`src/rtl/uart_cmd_pkg.sv`:
```
// ---------------------------------------------------------------------------
// uart_cmd_pkg
// Shared definitions for the UART command receiver:
//   - rx_state_t      : receive FSM states (IDLE, START, DATA, STOP)
//   - CMD_TEMP_MOIST  : 'T' command byte (8'h54)
//   - CMD_DIST        : 'D' command byte (8'h44)
//   - CMD_CR          : carriage return (8'h0D)
//   - is_command()    : true for the bytes the optional filter lets through
// ---------------------------------------------------------------------------
package uart_cmd_pkg;

  typedef enum logic [1:0] {
    IDLE  = 2'd0,
    START = 2'd1,
    DATA  = 2'd2,
    STOP  = 2'd3
  } rx_state_t;

  localparam logic [7:0] CMD_TEMP_MOIST = 8'h54;
  localparam logic [7:0] CMD_DIST       = 8'h44;
  localparam logic [7:0] CMD_CR         = 8'h0D;

  function automatic logic is_command(input logic [7:0] b);
    return (b == CMD_TEMP_MOIST) || (b == CMD_DIST);
  endfunction

endpackage

```
`src/rtl/uart_bit_sampler.sv`:
```
// ---------------------------------------------------------------------------
// uart_bit_sampler
// Recovers 8N1 bytes from an asynchronous serial line. The line is passed
// through a 2-flop synchronizer, the start bit is confirmed at its middle,
// and data/stop bits are then sampled once per bit period.
//
// Parameters:
//   CLKS_PER_BIT  clk cycles per UART bit (>= 4)
// Ports:
//   clk         system clock, posedge
//   rst         asynchronous reset, active low
//   rxd         raw serial line (idle high, LSB first)
//   rx_byte     last assembled byte (valid together with frame_good)
//   frame_good  1-cycle strobe on the stop-bit sample cycle, stop bit high
//   frame_bad   1-cycle strobe on the stop-bit sample cycle, stop bit low
// ---------------------------------------------------------------------------
module uart_bit_sampler #(
  parameter int CLKS_PER_BIT = 10417
) (
  input  logic       clk,
  input  logic       rst,
  input  logic       rxd,
  output logic [7:0] rx_byte,
  output logic       frame_good,
  output logic       frame_bad
);
  import uart_cmd_pkg::*;

  localparam int             TW       = $clog2(CLKS_PER_BIT);
  localparam logic [TW-1:0]  BIT_END  = TW'(CLKS_PER_BIT - 1);
  localparam logic [TW-1:0]  HALF_END = TW'(CLKS_PER_BIT / 2 - 1);

  logic          rxd_meta_reg;
  logic          rxd_sync_reg;
  rx_state_t     state_reg, state_next;
  logic [TW-1:0] timer_reg, timer_next;
  logic [2:0]    bit_idx_reg, bit_idx_next;
  logic [7:0]    shift_reg, shift_next;
  // Set after a frame error so a held-low line (break) is not mistaken for
  // an endless stream of start bits; cleared once the line is seen high.
  logic          wait_high_reg, wait_high_next;
  logic          bit_end;

  always_ff @(posedge clk or negedge rst) begin
    if (!rst) begin
      rxd_meta_reg  <= 1'b1;
      rxd_sync_reg  <= 1'b1;
      state_reg     <= IDLE;
      timer_reg     <= '0;
      bit_idx_reg   <= '0;
      shift_reg     <= '0;
      wait_high_reg <= 1'b0;
    end else begin
      rxd_meta_reg  <= rxd;
      rxd_sync_reg  <= rxd_meta_reg;
      state_reg     <= state_next;
      timer_reg     <= timer_next;
      bit_idx_reg   <= bit_idx_next;
      shift_reg     <= shift_next;
      wait_high_reg <= wait_high_next;
    end
  end

  always_comb begin
    state_next     = state_reg;
    timer_next     = timer_reg;
    bit_idx_next   = bit_idx_reg;
    shift_next     = shift_reg;
    wait_high_next = wait_high_reg;
    frame_good     = 1'b0;
    frame_bad      = 1'b0;
    bit_end        = (timer_reg == BIT_END);

    case (state_reg)
      IDLE: begin
        timer_next   = '0;
        bit_idx_next = '0;
        if (wait_high_reg) begin
          if (rxd_sync_reg) wait_high_next = 1'b0;
        end else if (!rxd_sync_reg) begin
          state_next = START;
        end
      end

      START: begin
        if (timer_reg == HALF_END) begin
          timer_next = '0;
          // Line back high at mid start bit: treat as a glitch.
          state_next = rxd_sync_reg ? IDLE : DATA;
        end else begin
          timer_next = timer_reg + 1'b1;
        end
      end

      DATA: begin
        if (bit_end) begin
          timer_next   = '0;
          shift_next   = {rxd_sync_reg, shift_reg[7:1]};
          bit_idx_next = bit_idx_reg + 3'd1;
          if (bit_idx_reg == 3'd7) state_next = STOP;
        end else begin
          timer_next = timer_reg + 1'b1;
        end
      end

      STOP: begin
        if (bit_end) begin
          timer_next = '0;
          state_next = IDLE;
          if (rxd_sync_reg) begin
            frame_good = 1'b1;
          end else begin
            frame_bad      = 1'b1;
            wait_high_next = 1'b1;
          end
        end else begin
          timer_next = timer_reg + 1'b1;
        end
      end

      default: state_next = IDLE;
    endcase
  end

  assign rx_byte = shift_reg;

endmodule

```
`src/rtl/uart_cmd_receiver.sv`:
```
// ---------------------------------------------------------------------------
// uart_cmd_receiver
// UART command receiver: serial byte recovery plus a single-entry output
// buffer with valid/ready handshake. The receiver never stalls; a byte that
// completes while the previous one is still pending overwrites it.
//
// Optional feature (macro UART_CMD_FILTER_EN): only 'T' (8'h54) and
// 'D' (8'h44) are delivered; other good frames pulse cmd_reject and leave
// the buffer untouched. Without the macro every good frame is delivered and
// cmd_reject stays 0.
//
// Parameters:
//   CLKS_PER_BIT   clk cycles per UART bit (>= 4)
// Ports:
//   clk            system clock, posedge
//   rst            asynchronous reset, active low
//   uart_rxd       serial line, 8N1, idle high
//   ready_to_act   consumer ready; transfer when valid_command && ready_to_act
//   uart_rx        pending command byte
//   valid_command  command byte pending
//   frame_error    1-cycle pulse, stop bit sampled low
//   overrun        1-cycle pulse, pending byte overwritten
//   cmd_reject     1-cycle pulse, good frame dropped by the filter
// ---------------------------------------------------------------------------
module uart_cmd_receiver #(
  parameter int CLKS_PER_BIT = 10417
) (
  input  logic       clk,
  input  logic       rst,
  input  logic       uart_rxd,
  input  logic       ready_to_act,
  output logic [7:0] uart_rx,
  output logic       valid_command,
  output logic       frame_error,
  output logic       overrun,
  output logic       cmd_reject
);
  import uart_cmd_pkg::*;

  logic [7:0] rx_byte;
  logic       frame_good;
  logic       frame_bad;
  logic       accept;
  logic       reject;
  logic       transfer;

  uart_bit_sampler #(
    .CLKS_PER_BIT(CLKS_PER_BIT)
  ) u_sampler (
    .clk        (clk),
    .rst        (rst),
    .rxd        (uart_rxd),
    .rx_byte    (rx_byte),
    .frame_good (frame_good),
    .frame_bad  (frame_bad)
  );

`ifdef UART_CMD_FILTER_EN
  assign accept = frame_good &&  is_command(rx_byte);
  assign reject = frame_good && !is_command(rx_byte);
`else
  assign accept = frame_good;
  assign reject = 1'b0;
`endif

  assign transfer = valid_command && ready_to_act;

  always_ff @(posedge clk or negedge rst) begin
    if (!rst) begin
      uart_rx       <= 8'h00;
      valid_command <= 1'b0;
      frame_error   <= 1'b0;
      overrun       <= 1'b0;
      cmd_reject    <= 1'b0;
    end else begin
      frame_error <= frame_bad;
      cmd_reject  <= reject;
      // A byte consumed on the same cycle a new one lands is not an overrun.
      overrun     <= accept && valid_command && !ready_to_act;
      if (accept) begin
        uart_rx       <= rx_byte;
        valid_command <= 1'b1;
      end else if (transfer) begin
        valid_command <= 1'b0;
      end
    end
  end

endmodule

```
`config.mk`:
```
export PLATFORM = asap7
export DESIGN_NAME = uart_cmd_receiver
export DESIGN_NICKNAME = d
export VERILOG_FILES = /design/src/rtl/uart_cmd_pkg.sv /design/src/rtl/uart_bit_sampler.sv /design/src/rtl/uart_cmd_receiver.sv
export SDC_FILE = /design/constraint.sdc
export NUM_CORES = 1
export LEC_CHECK = 0
export ABC_AREA = 1
export ABC_CLOCK_PERIOD_IN_PS = 550
export BUFFER_PORTS_ARGS = -buffer_cell BUFx2_ASAP7_75t_R
export CAP_MARGIN = 25
export CORE_MARGIN = 1
export CORE_UTILIZATION = 60
export CORNER = WC
export DETAILED_ROUTE_END_ITERATION = 8
export HOLD_SLACK_MARGIN = 8.0
export PLACE_DENSITY = 0.87
export SETUP_SLACK_MARGIN = 20.0
export SLEW_MARGIN = 20
export SYNTH_ARGS = -nofsm -noshare
export SYNTH_HDL_FRONTEND = slang
export SYNTH_SLANG_ARGS = --single-unit
```
`constraint.sdc`:
```
# times in ps, capacitances in fF
create_clock -name clk -period 550 [get_ports clk]
set_clock_uncertainty 10 [all_clocks]
set_input_delay 27.5 -clock clk [delete_from_list [all_inputs] [get_ports clk]]
set_output_delay 27.5 -clock clk [all_outputs]
set_load 3 [all_outputs]
```
==> run summary <==
Overflow after GRT - 0
WP buf/inv - 4
Die width - 9.46 um
Dominant cell type by area after synthesis - DFFASRHQNx1
Core area - 53.9 um^2
DIE AREA - 89.5 um^2
Worst slew pin tran - 159 ps
Synth top area cells - DFFASRHQNx1 (47%), NOR2x1 (9.4%), NAND2x1 (6.3%), INVx1 (5.2%), OAI21x1 (3.5%)
PortBufs - 14
Hold_buf cts - 11
F_max - 2.25 GHz
Worst EP required - 594 ps
Dpl ws - 118 ps
Final worst path period need - 445 ps
Hold Vio Cnt, Final - 0
DR vias/cell - 5.63
MaxCap Viol Count - 0
Status - complete, no violations
Peak supply drop - 0.000908 V
Reg2reg start - u_sampler.state_reg[0]$_DFFE_PN0P_
RSZ-0062 raised after global routing - no
Post-CTS Setup Inserts - 0
# fillers - 288
CP max stage delay - 152 ps
Mapped Area - 33.4 um^2
Final worst slack - 105 ps
Gate Count Post-Synth - 239
Worst Hold Class - in2reg
Yosys Warn Count - 1
Starting Density - 0.619
Final setup viols - 0
Placed instance area - 36.9 um^2
Pwr Total - 78.1 uW
Share of layout cells above drive strength 1 - 0.267
Slew HR - 0.503
Synth top area share - 0.465
Area Growth Syn to Fin - 14.7%
DRC viols - 0
Pins Over Slew Limit - 0
TritonRoute pass-1 iters - 4
Critical path type - reg2reg
CTS tree - built
Dpl hpwl - 359 um
Antenna diodes - 0
Routed vias - 2031
Power per cell area - 2040 nW/um^2
H-tree Lvls - 2
Tcrit/Tclk final - 0.808
Design Area, Final - 38.3 um^2
Sequence of cells on the critical path - INVx2, NOR2x1, INVx2, AOI21x1, INVx1, AND2x2, INVx1, OAI21x1, NAND2x1
CP Depth - 9
R2R cell count - 9
Vias in the first global route - 1983
Die Y - 9.46 um
Worst setup SP type - flip-flop
Fin nets - 310
Routed wire length - 469 um
Slowest cell on the critical path - DFFASRHQNx1
Clock-pin slew on the worst setup and hold paths - 61 ps
Synth Flop Type - DFFASRHQNx1
M2 Wirelength - 178 um
Max FO, Critical Path - 8
Wire per inst - 1.30 um
Avg Cell Area, Syn - 0.140 um^2
Starting DRC count in detailed routing - 38
Largest net degree at the start of global routing - 26
Clock buffer depth - 2
Flops & latches, synth - 41
Critical path arrival - 489 ps
Asr flop ratio synth - 1.00
Leakage - 418 nW
Max FFs per register - 14
M4 wire len - 41 um
Row count - 27
Cell family with most CP delay - flip-flops
Crit path launch - u_sampler.state_reg[0]$_DFFE_PN0P_
Routed wl M3 - 234 um
Insertion delay to the later sink of the worst-skew pair - 82 ps
End of the critical path - u_sampler.state_reg[1]$_DFFE_PN0P_
Crit path capture type - flip-flop
Post-CTS sizing - 0
# clock sinks - 41
Io pins - 16
Gpl congestion - 0.505
GRT Overall Usage - 0.0724
Post-synthesis sequential area ratio - 0.465
Clock root cell - BUFx2
Post-route ant nets - 0
Flop2flop setup slack - 105 ps
R2r endpoint - u_sampler.state_reg[1]$_DFFE_PN0P_
Setup TNS - 0 ps
Num CTS Buffers - 5
First-pass GRT wire length - 839 um
Count of different cell masters after synthesis - 28
## worst min-delay path by stage
stage | to | startpoint | slack [ps] | cells after the start
6_report | valid_command$_DFFE_PN0P_ | ready_to_act | 15 | 5
3_3_place_gp | u_sampler.rxd_meta_reg$_DFF_PN1_ | uart_rxd | 25 | 1
5_1_grt | valid_command$_DFFE_PN0P_ | ready_to_act | 10 | 5
2_1_floorplan | u_sampler.rxd_meta_reg$_DFF_PN1_ | rst | -25 | 0
3_5_place_dp | u_sampler.rxd_meta_reg$_DFF_PN1_ | uart_rxd | 25 | 1
4_1_cts | valid_command$_DFFE_PN0P_ | ready_to_act | 11 | 5
## cell usage in the layout, fill, tap and decap left out, types with 4 or more instances in the layout
cell and n:
AND2x2 11, AND3x1 10, AO21x1 11, AO21x2 11, AOI21x1 4, BUFx2 32, DFFASRHQNx1 41, INVx1 40
INVx2 4, NAND2x1 24, NAND2x2 5, NAND3x1 4, NOR2x1 36, NOR2x2 4, OA21x2 5, OAI21x1 10
TIEHIx1 41
## synth_stat cells (2+ instances only)
master	instances
AND3x1	10
BUFx6f	4
AO21x2	11
INVx1	40
NOR2x1	36
XOR2x2	2
AND2x2	11
XNOR2x2	2
DFFASRHQNx1	41
NAND2x1	24
NOR2x2	4
NAND3x1	4
INVx2	4
AO21x1	11
OA21x2	5
OR3x1	2
OAI21x1	10
NAND2x2	5
AOI21x1	4
## kinds of logic after synthesis
kind of cell,after synthesis,share of synthesized area
AO/OA/AOI/OAI,41,0.127
XOR/XNOR,4,0.0192
buffers and inverters,50,0.0869
flip-flops,41,0.465
other,2,0.00262
AND/OR/NAND/NOR,101,0.299
## through the flow
stage | hold slack (ps) | cells | utilization
3_3_place_gp | 24.8 | 342 | 0.684
3_5_place_dp | 24.6 | 342 | 0.684
2_1_floorplan | -25.3 | 279 | -
5_1_grt | 9.52 | 361 | 0.710
4_1_cts | 10.9 | 361 | 0.710
6_report | 15.2 | 361 | 0.710
## routing by layer
metal	GRT usage	up-vias	share of wire
M7	0	-	0
M3	0.151	93	0.50
M2	0.157	1106	0.38
M1	-	815	-
M5	0.0232	0	0.028
M6	0	0	0
M4	0.0217	17	0.087
## worst register-to-register path: stages (launching register included)
cell         delay, ps
DFFASRHQNx1        152
INVx2               43
NOR2x1              31
INVx2               25
AOI21x1             30
INVx1               17
AND2x2              37
INVx1               27
OAI21x1             19
NAND2x1             25
## power breakdown
group,total [mW],switching (mW),leakage [nW],internal (mW)
registers,0.0398,0.000183,78.9,0.0395
logic,0.00487,0.00340,331,0.00115
clock network,0.0334,0.0231,8.49,0.0103
## area by class of cell
type	instances	area [um^2]	area share
clock buffers	6	0.437	0.0114
clock inverters	2	0.175	0.00457
inverters	44	1.98	0.0518
multi-input cells	146	14.9	0.388
flip-flops and latches	41	15.5	0.406
well taps	54	1.57	0.0411
tie cells	42	1.84	0.0479
repair buffers	26	1.90	0.0495
No activity file was read; power rests on OpenSTA's default activity.
